`config.mk`:
```
export PLATFORM = ihp-sg13g2
export DESIGN_NAME = shiftregister_5bit_transmitter
export DESIGN_NICKNAME = d
export VERILOG_FILES = /design/src/rtl/shiftregister_pkg.sv /design/src/rtl/bitcounter_mod5.sv /design/src/rtl/shiftregister_5bit_transmitter.sv
export SDC_FILE = /design/constraint.sdc
export NUM_CORES = 1
export LEC_CHECK = 0
export BUFFER_PORTS_ARGS = -buffer_cell sg13g2_buf_2
export CAP_MARGIN = 20
export CORE_AREA = 20 20 83 86
export CTS_CLUSTER_DIAMETER = 60
export DETAILED_ROUTE_END_ITERATION = 6
export DIE_AREA = 0 0 103 106
export GPL_TIMING_DRIVEN = 0
export PLACE_DENSITY_LB_ADDON = 0.08
export SKIP_LAST_GASP = 1
export SLEW_MARGIN = 20
export SYNTH_ARGS = -nofsm -noshare
export SYNTH_HDL_FRONTEND = slang
export SYNTH_HIERARCHICAL = 1
export SYNTH_SLANG_ARGS = --single-unit
```
`constraint.sdc`:
```
create_clock -name clockpulse -period 2.7 [get_ports clockpulse]
set_input_delay 0.135 -clock clockpulse [delete_from_list [all_inputs] [get_ports clockpulse]]
set_output_delay 0.135 -clock clockpulse [all_outputs]
set_load 0.01 [all_outputs]
```
`src/rtl/shiftregister_pkg.sv`:
```
// Shared definitions for the 5-bit serial transmitter.
//   WORD_WIDTH  : width of the parallel word being serialized
//   LAST_INDEX  : bit index of the final serialized bit
//   state_t     : transmitter FSM states (IDLE, SHIFT)
package shiftregister_pkg;

    localparam int WORD_WIDTH = 5;
    localparam logic [2:0] LAST_INDEX = 3'(WORD_WIDTH - 1);

    typedef enum logic {
        IDLE  = 1'b0,
        SHIFT = 1'b1
    } state_t;

endpackage

```
`src/rtl/bitcounter_mod5.sv`:
```
// Bit-position counter for the serializer; counts 0..4 and saturates at 4.
// Ports:
//   clockpulse : clock, rising edge
//   clear      : synchronous active-high reset, count returns to 0
//   enable     : advance the count (ignored once the last position is reached)
//   restart    : force the count back to 0 (start of a new word)
//   count[2:0] : current bit position
//   last       : high when count sits on the final bit position
module bitcounter_mod5
    import shiftregister_pkg::*;
(
    input  logic       clockpulse,
    input  logic       clear,
    input  logic       enable,
    input  logic       restart,
    output logic [2:0] count,
    output logic       last
);

    logic [2:0] count_r;

    // Position register: clear wins, then restart, then saturating increment.
    always_ff @(posedge clockpulse) begin
        if (clear) begin
            count_r <= 3'd0;
        end else if (restart) begin
            count_r <= 3'd0;
        end else if (enable && (count_r < LAST_INDEX)) begin
            count_r <= count_r + 3'd1;
        end else begin
            count_r <= count_r;
        end
    end

    assign count = count_r;
    assign last  = (count_r == LAST_INDEX);

endmodule

```
`src/rtl/shiftregister_5bit_transmitter.sv`:
```
// 5-bit parallel-in / serial-out transmitter, LSB first, with a ready/valid
// load handshake and a stall input. Back-to-back words stream with no gap
// when a new word is offered while the last bit of the current one leaves.
// Ports:
//   clockpulse   : clock, rising edge
//   clear        : synchronous active-high reset
//   loadValid    : parallel word on preset is offered
//   preset[4:0]  : parallel word, bit 0 sent first
//   loadReady    : combinational, a word offered now will be accepted
//   shiftEnable  : advance to the next bit when high, stall when low
//   serialOutput : registered serial data
//   serialValid  : registered, serialOutput carries a data bit
//   busy         : registered, FSM is in SHIFT
//   done         : registered one-cycle pulse after a word's last bit
//   out[4:0]     : registered shift-register contents (monitor only)
module shiftregister_5bit_transmitter
    import shiftregister_pkg::*;
#(
    parameter logic IDLE_LEVEL = 1'b0
) (
    input  logic                  clockpulse,
    input  logic                  clear,
    input  logic                  loadValid,
    input  logic [WORD_WIDTH-1:0] preset,
    output logic                  loadReady,
    input  logic                  shiftEnable,
    output logic                  serialOutput,
    output logic                  serialValid,
    output logic                  busy,
    output logic                  done,
    output logic [WORD_WIDTH-1:0] out
);

    state_t                  state_r, next_state_s;
    logic [WORD_WIDTH-1:0]   out_r, next_out_s;
    logic                    sout_r, next_sout_s;
    logic                    svalid_r, next_svalid_s;
    logic                    busy_r, next_busy_s;
    logic                    done_r, next_done_s;

    logic [2:0]              count_s;
    logic                    last_s;
    logic                    word_end_s;
    logic                    ready_s;
    logic                    accept_s;

    // The final bit of the word is leaving on this edge.
    assign word_end_s = (state_r == SHIFT) && shiftEnable && last_s;
    assign ready_s    = !clear && ((state_r == IDLE) || word_end_s);
    assign accept_s   = loadValid && ready_s;
    assign loadReady  = ready_s;

    // Counter restarts on every accepted word and when a word finishes,
    // so it is back at 0 whenever the FSM idles.
    bitcounter_mod5 u_bitcounter (
        .clockpulse (clockpulse),
        .clear      (clear),
        .enable     ((state_r == SHIFT) && shiftEnable),
        .restart    (accept_s || word_end_s),
        .count      (count_s),
        .last       (last_s)
    );

    // Next-state and next-output decode.
    always_comb begin
        next_state_s  = state_r;
        next_out_s    = out_r;
        next_sout_s   = sout_r;
        next_svalid_s = svalid_r;
        next_busy_s   = busy_r;
        next_done_s   = 1'b0;
        case (state_r)
            IDLE: begin
                if (accept_s) begin
                    next_state_s  = SHIFT;
                    next_out_s    = preset;
                    next_sout_s   = preset[0];
                    next_svalid_s = 1'b1;
                    next_busy_s   = 1'b1;
                end else begin
                    next_state_s  = IDLE;
                end
            end
            SHIFT: begin
                if (!shiftEnable) begin
                    next_state_s  = SHIFT;
                end else if (count_s < LAST_INDEX) begin
                    // Zero-fill from the top; the next bit is the current out[1].
                    next_out_s    = {1'b0, out_r[WORD_WIDTH-1:1]};
                    next_sout_s   = out_r[1];
                end else begin
                    next_done_s   = 1'b1;
                    if (accept_s) begin
                        next_state_s  = SHIFT;
                        next_out_s    = preset;
                        next_sout_s   = preset[0];
                        next_svalid_s = 1'b1;
                        next_busy_s   = 1'b1;
                    end else begin
                        next_state_s  = IDLE;
                        next_sout_s   = IDLE_LEVEL;
                        next_svalid_s = 1'b0;
                        next_busy_s   = 1'b0;
                    end
                end
            end
            default: begin
                next_state_s  = IDLE;
                next_out_s    = {WORD_WIDTH{1'b0}};
                next_sout_s   = IDLE_LEVEL;
                next_svalid_s = 1'b0;
                next_busy_s   = 1'b0;
            end
        endcase
    end

    // FSM state register.
    always_ff @(posedge clockpulse) begin
        if (clear) begin
            state_r <= IDLE;
        end else begin
            state_r <= next_state_s;
        end
    end

    // Output registers; clear discards any partial word.
    always_ff @(posedge clockpulse) begin
        if (clear) begin
            out_r    <= {WORD_WIDTH{1'b0}};
            sout_r   <= IDLE_LEVEL;
            svalid_r <= 1'b0;
            busy_r   <= 1'b0;
            done_r   <= 1'b0;
        end else begin
            out_r    <= next_out_s;
            sout_r   <= next_sout_s;
            svalid_r <= next_svalid_s;
            busy_r   <= next_busy_s;
            done_r   <= next_done_s;
        end
    end

    assign out          = out_r;
    assign serialOutput = sout_r;
    assign serialValid  = svalid_r;
    assign busy         = busy_r;
    assign done         = done_r;

endmodule

```
# ---- Yosys cells after proc, flatten, opt, wreduce, memory -nomap -nowiden
# Cells that the tools add are included.
dict set report op_classes {
  n_bitwise 2
  n_mux 18
  n_eq_ne 4
  n_shift 0
  order_cmp 1
  addsub 1
  mul 0
  n_div 0
  n_reduce_logical 12
}
# operator count
set op_table {}
lappend op_table {{$mux W5} 3}
lappend op_table {{$mux W1} 11}
lappend op_table {{$pmux W5 S2} 1}
lappend op_table {{$ne A2 B2 Y1 const B} 3}
lappend op_table {{$pmux W1 S2} 3}
lappend op_table {{$logic_and A1 B1 Y1} 5}
lappend op_table {{$add A3 B1 Y3 const B} 1}
lappend op_table {{$eq A3 B3 Y1 const B} 1}
lappend op_table {{$lt A3 B3 Y1 const B} 1}
lappend op_table {{$reduce_and A3 Y1} 1}
lappend op_table {{$reduce_or A3 Y1} 1}
lappend op_table {{$logic_or A1 B1 Y1} 2}
lappend op_table {{$not A1 Y1} 2}
lappend op_table {{$reduce_and A2 Y1} 1}
lappend op_table {{$reduce_or A2 Y1} 1}
lappend op_table {{$logic_not A1 Y1} 1}
dict set report totals {
  latchBits 0
  regBits 12
  input_bits 9
  mem_bits_rw 0
  out_inout_bits 10
  mem_bits_ro 0
  memories 0
  elab_cells 44
}

# ---- Longest topological paths before layout
# Gate-level depths: netlist of the first run.
dict set report depth {
  depth_word 9
  ltp_mapped 7
  ltp_nobuf 7
}

# ---- Modules after synthesis
# Netlist of the first run, hierarchy kept.
# module n_inst area_each_um2 seq_area_each_um2 cells_per_inst
set by_module_without_submodules {}
lappend by_module_without_submodules {shiftregister_5bit_transmitter 1 970.7 440.9 64}
lappend by_module_without_submodules {bitcounter_mod5 1 261.3 147.0 15}

# ---- Least setup slack after synthesis of the first run
# Ideal clock, no wire load.
dict set report synth_path {
  path_type {register -> register}
  start {register u_bitcounter.count_r[2] (netlist: u_bitcounter/count[2])}
  end {register u_bitcounter.count_r[2] (netlist: u_bitcounter/count[2])}
  path_buffers 0
  t_required_ps 2577
  arrival_time_ps 889
  setup_slack_ps 1688
  setup_ps 123
  period_less_slack_ps 1012
  path_stages_with_launch 8
  cell_sequence {dfrbpq_1 inv_1 nor3_1 nand2_1 a21oi_1 a21o_1 or2_1 a21oi_1}
}
dict set report synth_between {
  elab_chain_cells 7
  elab_cells_between_ends 10
  classes_between {add/sub (1); order compare (1); eq/ne (1); reduce/logical (7)}
}
# element line_no
set synth_rtl {}
lappend synth_rtl {{start, declared} bitcounter_mod5.sv:20} ;# logic [2:0] count_r;
lappend synth_rtl {{start signal, assigned} bitcounter_mod5.sv:29} ;# count_r <= count_r + 3'd1;
lappend synth_rtl {{start signal, assigned} bitcounter_mod5.sv:31} ;# count_r <= count_r;
lappend synth_rtl {{$eq A3 B3 Y1 (*)} bitcounter_mod5.sv:36} ;# assign last = (count_r == LAST_INDEX);
lappend synth_rtl {{via last_s} shiftregister_5bit_transmitter.sv:42} ;# logic last_s;
lappend synth_rtl {{$logic_and A1 B1 Y1 (*)} shiftregister_5bit_transmitter.sv:48} ;# assign word_end_s = (state_r == SHIFT) && shiftEnable && last_s;
lappend synth_rtl {{$logic_or A1 B1 Y1} shiftregister_5bit_transmitter.sv:49} ;# assign ready_s = !clear && ((state_r == IDLE) || word_end_s);
lappend synth_rtl {{$logic_and A1 B1 Y1} shiftregister_5bit_transmitter.sv:49}
lappend synth_rtl {{$logic_and A1 B1 Y1} shiftregister_5bit_transmitter.sv:50} ;# assign accept_s = loadValid && ready_s;
lappend synth_rtl {{$logic_or A1 B1 Y1 (*)} shiftregister_5bit_transmitter.sv:59} ;# .restart (accept_s || word_end_s),
lappend synth_rtl {{$reduce_or A2 Y1 (no line) (*)} n/a}
# Mark *: on every way through the listed nets, which the timed path passes. The rest lies on a longest branch.
# A chain may end at the register's enable or synchronous reset.

# ---- Worst setup path after layout of the first run
dict set report layout_path {
  start {register u_bitcounter.count_r[2] (netlist: u_bitcounter/count[2])}
  end {output port loadReady}
}
dict set report layout_between {
  elab_chain_cells 4
}
# element line_no
set layout_rtl {}
lappend layout_rtl {{$eq A3 B3 Y1} bitcounter_mod5.sv:36}
lappend layout_rtl {{via last_s} shiftregister_5bit_transmitter.sv:42}
lappend layout_rtl {{$logic_and A1 B1 Y1} shiftregister_5bit_transmitter.sv:48}
lappend layout_rtl {{$logic_or A1 B1 Y1} shiftregister_5bit_transmitter.sv:49}
lappend layout_rtl {{$logic_and A1 B1 Y1} shiftregister_5bit_transmitter.sv:49}
lappend layout_rtl {{end, declared} shiftregister_5bit_transmitter.sv:25} ;# output logic loadReady,
# The timed path passes the listed nets, and every way through them passes these cells.

==> impl_metrics.env, run 1 <==
export IMPL_avgSynthCellArea_um2=15.6
export IMPL_irDropWorstVdd_mv=2.11
export IMPL_p_leak_nw=144
export IMPL_ys_warn_count=4
export IMPL_syn_to_final_growth_pct=23.1
export IMPL_routabilityCongestion=0.493
export IMPL_hold_viol_final=0
export IMPL_core_um2=3770
export IMPL_grt_pass1_vias=639
export IMPL_cp_arrival_ns=1.08
export IMPL_clkPwrFrac=0.152
export IMPL_crit_type="flop to output port"
export IMPL_ys_seq_area_frac=0.477
export IMPL_via_count=618
export IMPL_dp_hpwl_um=1960
export IMPL_synth_distinct_cells=24
export IMPL_grt_usage=0.0328
export IMPL_wl_metal4_um=89
export IMPL_synth_cells=79
export IMPL_cts_repair_resized=0
export IMPL_multi_input_area_um2=552
export IMPL_wl_metal2_um=1190
export IMPL_crit_required_ns=2.57
export IMPL_hold_buffers=0
export IMPL_tap_cells=0
export IMPL_ys_seq_elements=12
export IMPL_layout_min_cycle_time_ns=1.22
export IMPL_wire_per_inst_um=21.0
export IMPL_port_buffers=18
export IMPL_yosys_area_share_simple=0.221
export IMPL_die_width_um=103
export IMPL_start_kind="flop"
export IMPL_nets=124
export IMPL_slew_limit_headroom=0.925
export IMPL_end_kind="output port"
export IMPL_nFillCells=253
export IMPL_skew_ns=0.00140
export IMPL_seq_area_um2=588
export IMPL_drt_first_pass_iters=4
export IMPL_pre_cts_ws_ns=1.52
export IMPL_drt_initial_drc_count=83
export IMPL_wl_metal3_um=1100
export IMPL_grt_max_degree=9
export IMPL_clock_sinks=12
export IMPL_max_cap_violations=0
export IMPL_cts_buffers_inserted=3
export IMPL_busiest_layer="Metal2"
export IMPL_p_per_area_nw_per_um2=246
export IMPL_worst_pin_slew_ns=0.188
export IMPL_fmax_ghz=0.822
export IMPL_synth_comb_area_leader="simple AND/OR/NAND/NOR gates"
export IMPL_rsz0062_at_grt="no"
export IMPL_total_power_mw=0.373
export IMPL_synth_compound_area_share=0.203
export IMPL_clockBufferDepth=2
export IMPL_ctsHtreeMaxLevel=1
export IMPL_p_comb_frac=0.147
export IMPL_power_frac_seq=0.701
export IMPL_grt_pass1_wl_um=3830
export IMPL_grt_use_metal4=0.000920
export IMPL_use_metal2=0.0846
export IMPL_path_max_fanout=8
export IMPL_via_per_inst=5.47
export IMPL_final_core_util=0.402
export IMPL_cts_setup_buffers=0
export IMPL_hp_class="input port to flop"
export IMPL_wl_um=2370
export IMPL_finalSetupTns_ns=0
export IMPL_drive_gt1_frac=0.248
export IMPL_finalSetupViolCount=0
export IMPL_antenna_found_initial=0
export IMPL_insertion_delay_ns=0.16
export IMPL_die_height_um=106
export IMPL_fin_ws_ns=1.48
export IMPL_p_int_mw=0.303
export IMPL_timing_final_crit_share=0.451
export IMPL_ant_nets=0
export IMPL_drc_errors=0
export IMPL_rows=16
export IMPL_slew_violations=0
export IMPL_start_util=0.326
export IMPL_path_clk_slew_ns=0.07
export IMPL_n_antenna_cell=0
export IMPL_outcome="finished, final reports clean"
export IMPL_grt_util_metal3=0.0507
export IMPL_syn_area_um2=1230
export IMPL_synth_xor_area_frac=0.0236
export IMPL_drv_fanout=0
export IMPL_cts_tree="done"
export IMPL_gr_total_overflow=0
export IMPL_power_switching_mw=0.0703
export IMPL_muxShareOfSynthArea=0
export IMPL_io_pins=19
export IMPL_netSwitchingFraction=0.188
export IMPL_die_area_um2=10900
export IMPL_clockRootBuffer="buf_2"
[cells by family (layout without fill, tap and decap cells)]
family	count (synthesis)	after routing
AND/OR/NAND/NOR	30	30
AO/OA/AOI/OAI	23	23
flip-flops	12	12
buffers and inverters	10	34
other	2	12
XOR/XNOR	2	2
[placed cells by master (no fill, tap or decap)]
cell / count
or2_1: 1
tiehi: 12
nand3b_1: 2
buf_8: 1
a21oi_1: 10
nand3_1: 4
nor2_1: 2
nor2_2: 2
buf_1: 5
a21o_2: 1
o21ai_1: 5
inv_1: 6
buf_2: 21
a221oi_1: 6
dfrbpq_1: 12
nand2_1: 8
xor2_1: 1
nor2b_1: 1
nand2_2: 1
nand2b_1: 1
nand2b_2: 1
a21o_1: 1
nor3_1: 7
xnor2_1: 1
inv_2: 1
[power by group through the flow]
| stage | sequential [mW] | combinational (mW) | clock [mW] |
|---|---|---|---|
| 2_1_floorplan | 0.267 | 0.0305 | 0 |
| 3_3_place_gp | 0.266 | 0.0545 | 0 |
| 3_5_place_dp | 0.266 | 0.0556 | 0 |
| 4_1_cts | 0.261 | 0.0561 | 0.0606 |
| 5_1_grt | 0.262 | 0.0620 | 0.0690 |
| 6_report | 0.261 | 0.0549 | 0.0569 |
[synth_stat cells]
cell type | number | share of area
o21ai_1 | 5 | 0.037
buf_8 | 1 | 0.019
nor2_1 | 2 | 0.012
nor2_2 | 2 | 0.018
a21o_1 | 1 | 0.010
xnor2_1 | 1 | 0.012
or2_1 | 1 | 0.0074
nor2b_1 | 1 | 0.0074
nand2b_2 | 1 | 0.012
xor2_1 | 1 | 0.012
buf_1 | 2 | 0.012
tiehi | 2 | 0.012
dfrbpq_1 | 12 | 0.48
a21o_2 | 1 | 0.012
nand3b_1 | 2 | 0.021
inv_2 | 1 | 0.0059
a221oi_1 | 6 | 0.071
nand2_2 | 1 | 0.0088
a21oi_1 | 10 | 0.074
nand3_1 | 4 | 0.029
nand2b_1 | 1 | 0.0074
inv_1 | 6 | 0.027
nand2_1 | 8 | 0.047
nor3_1 | 7 | 0.052
[per-layer routing]
layer,part of all wire,vias up
Metal1,-,344
Metal5,0,-
Metal2,0.50,262
Metal3,0.46,12
Metal4,0.038,0
[sequential cells by signal (all words and copies together), names as in the netlist]
name / cells
out: 5
u_bitcounter/count: 3
busy: 1
done: 1
serialOutput: 1
state_r: 1
[critical path, stage by stage, from the launching register on]
cell and delay, ns:
dfrbpq_1 0.28, inv_1 0.07, nor3_1 0.18, nand2_1 0.16, a21oi_1 0.11, buf_2 0.10
[worst paths after layout]
kind	from	end	slack (ns)	depth (start not counted)
worst max-delay path	u_bitcounter/count[2]$_SDFFE_PP0P_	loadReady	1.48	5
worst min-delay path	preset[4]	out[4]$_SDFFE_PP0P_	0.15	3
worst max register to register	u_bitcounter/count[2]$_SDFFE_PP0P_	out[3]$_SDFFE_PP0P_	1.49	5
worst min register to register	busy$_SDFFE_PP0P_	busy$_SDFFE_PP0P_	0.30	2
[through the flow]
| stage | hold WS [ns] | cells | area (um^2) |
|---|---|---|---|
| 4_1_cts | 0.150 | 113 | 1520 |
| 3_5_place_dp | 0.290 | 110 | 1490 |
| 6_report | 0.153 | 113 | 1520 |
| 3_3_place_gp | 0.286 | 107 | 1470 |
| 2_1_floorplan | 0.244 | 89 | 1300 |
| 5_1_grt | 0.145 | 113 | 1520 |
[area by class of cell]
cell class	instances	area share
Clock buffer	3	0.0179
Multi-Input combinational cell	55	0.364
Tie cell	12	0.0574
Inverter	7	0.0263
Sequential cell	12	0.388
Timing Repair Buffer	21	0.122
Buffer	3	0.0251
Power figures use the tool's default switching activity.
==> run 2, diff against run 1 <==
==> constraint.sdc (replaced) <==
create_clock -name clockpulse -period 1.1 [get_ports clockpulse]
set_input_delay 0.055 -clock clockpulse [delete_from_list [all_inputs] [get_ports clockpulse]]
set_output_delay 0.055 -clock clockpulse [all_outputs]
set_load 0.01 [all_outputs]
==> run 2 against run 1 <==
Effect of this change: register-to-register slack worse by 1.4 ns; utilization up 1.8 points; setup slack got worse by 1.4 ns; hold slack lost 0.081 ns; critical path type is now flop to flop; largest cell class unchanged.
==> impl_metrics.env, run 2 (same netlist as run 1, synthesis figures left out) <==
export IMPL_wl_metal4_um=78
export IMPL_core_um2=3770
export IMPL_layout_commonest_cell="buf_2"
export IMPL_max_stage_delay_ns=0.22
export IMPL_irDropWorstVdd_mv=5.18
export IMPL_path_clk_slew_ns=0.07
export IMPL_crit_required_ns=1.16
export IMPL_tap_cells=0
export IMPL_place_inst=110
export IMPL_drt_first_pass_iters=4
export IMPL_die_width_um=103
export IMPL_fin_cells=120
export IMPL_p_leak_nw=142
export IMPL_p_per_area_nw_per_um2=582
export IMPL_clock_sinks=12
export IMPL_worst_pin_slew_ns=0.152
export IMPL_largest_register_ffs=5
export IMPL_hp_class="input port to flop"
export IMPL_rsz0062_at_grt="yes"
export IMPL_via_per_inst=5.38
export IMPL_cp_arrival_ns=1.07
export IMPL_cp_buffers_inverters=1
export IMPL_ant_nets=0
export IMPL_nets=131
export IMPL_wire_per_inst_um=20.8
export IMPL_antenna_found_initial=0
export IMPL_crit_type="flop to flop"
export IMPL_fmax_ghz=0.988
export IMPL_wl_metal2_um=1270
export IMPL_crit_chain="inv_2 > nor3_2 > nand2_1 > a21oi_1 > a21o_1 > or2_1 > a21oi_1"
export IMPL_path_max_fanout=5
export IMPL_n_antenna_cell=0
export IMPL_grt_usage=0.0333
export IMPL_slowest_stage="dfrbpq_2"
export IMPL_dp_hpwl_um=1960
export IMPL_finalSetupViolCount=0
export IMPL_grt_pass1_vias=647
export IMPL_port_buffers=18
export IMPL_die_height_um=106
export IMPL_via_count=646
export IMPL_max_cap_violations=0
export IMPL_timing_final_crit_share=0.920
export IMPL_syn_to_final_growth_pct=28.6
export IMPL_insertion_delay_ns=0.17
export IMPL_io_pins=19
export IMPL_finalSetupTns_ns=0
export IMPL_drive_gt1_frac=0.283
export IMPL_drt_initial_drc_count=76
export IMPL_start_util=0.326
export IMPL_wl_metal3_um=1150
export IMPL_slew_violations=0
export IMPL_grt_max_degree=9
export IMPL_cts_tree="done"
export IMPL_routabilityCongestion=0.493
export IMPL_final_cell_mix="22 x buf_2, 12 x tiehi, 11 x buf_1"
export IMPL_drc_errors=0
export IMPL_nFillCells=245
export IMPL_layout_min_cycle_time_ns=1.01
export IMPL_cts_buffers_inserted=3
export IMPL_crit_top_cell="a21oi_1"
export IMPL_clockBufferDepth=2
export IMPL_total_power_mw=0.921
export IMPL_wl_um=2490
export IMPL_end_kind="flop"
export IMPL_slew_limit_headroom=0.940
export IMPL_pre_cts_ws_ns=-0.0765
export IMPL_gr_total_overflow=0
export IMPL_ctsHtreeMaxLevel=1
export IMPL_hold_viol_final=0
export IMPL_hold_buffers=0
export IMPL_start_kind="flop"
export IMPL_clockRootBuffer="buf_2"
export IMPL_outcome="finished, final reports clean"
export IMPL_drv_fanout=0
export IMPL_skew_ns=0.00340
export IMPL_grt_pass1_wl_um=3900
export IMPL_cp_top_family="simple AND/OR/NAND/NOR gates"
export IMPL_die_area_um2=10900
export IMPL_rows=16
export IMPL_fin_ws_ns=0.0875
-- run 2: metrics by stage --
| step | utilization | area, um^2 | hold slack [ns] |
|---|---|---|---|
| floorplan | - | 1300 | 0.164 |
| global placement | 0.389 | 1470 | 0.259 |
| detailed placement | 0.395 | 1490 | 0.259 |
| CTS | 0.408 | 1540 | 0.0699 |
| global route | 0.420 | 1580 | 0.0649 |
| finish | 0.420 | 1580 | 0.0721 |
-- run 2: where the power goes --
part,internal (mW),switching (mW),total (mW)
combinational,0.0629,0.0741,0.137
sequential,0.628,0.0149,0.643
clock,0.0547,0.0867,0.142
total,0.746,0.176,0.921
-- run 2: metal layers --
metal   part of all wire  track usage  up-vias
Metal3              0.46       0.0510       15
Metal4             0.031     0.000920        0
Metal2              0.51       0.0869      274
Metal1                 -            -      357
Metal5                 0            0        -
-- run 2: tightest hold or removal path: cells and delay by family --
kind	cells	cell delay, ns
compound gates	1	0.05
buf+inv	1	0.06
simple gates	1	0.04
-- run 2: cell type report --
class / instances / area [um^2] / share of cell area
timing repair buffer: 28 / 238 / 0.150
sequential: 12 / 593 / 0.375
tie: 12 / 87.1 / 0.0550
inverter: 7 / 41.7 / 0.0263
clock buffer: 3 / 27.2 / 0.0172
multi-input combinational: 55 / 559 / 0.353
buffer: 3 / 38.1 / 0.0241
-- run 2: repair_timing --
action / 4_1_cts / 5_1_grt
resized for setup: 2 / 4
setup buffers: 2 / 5
setup endpoints to repair: 10 / 11
pin swaps: 2 / 8
-- run 2: path summary, 6_finish.rpt --
| check | from | to | depth (start not counted) | slack, ns |
|---|---|---|---|---|
| worst max-delay path | u_bitcounter/count[2]$_SDFFE_PP0P_ | u_bitcounter/count[2]$_SDFFE_PP0P_ | 7 | 0.09 |
| worst max register to register | u_bitcounter/count[2]$_SDFFE_PP0P_ | u_bitcounter/count[2]$_SDFFE_PP0P_ | 7 | 0.09 |
| worst min register to register | busy$_SDFFE_PP0P_ | busy$_SDFFE_PP0P_ | 2 | 0.30 |
| worst min-delay path | preset[4] | out[4]$_SDFFE_PP0P_ | 3 | 0.07 |
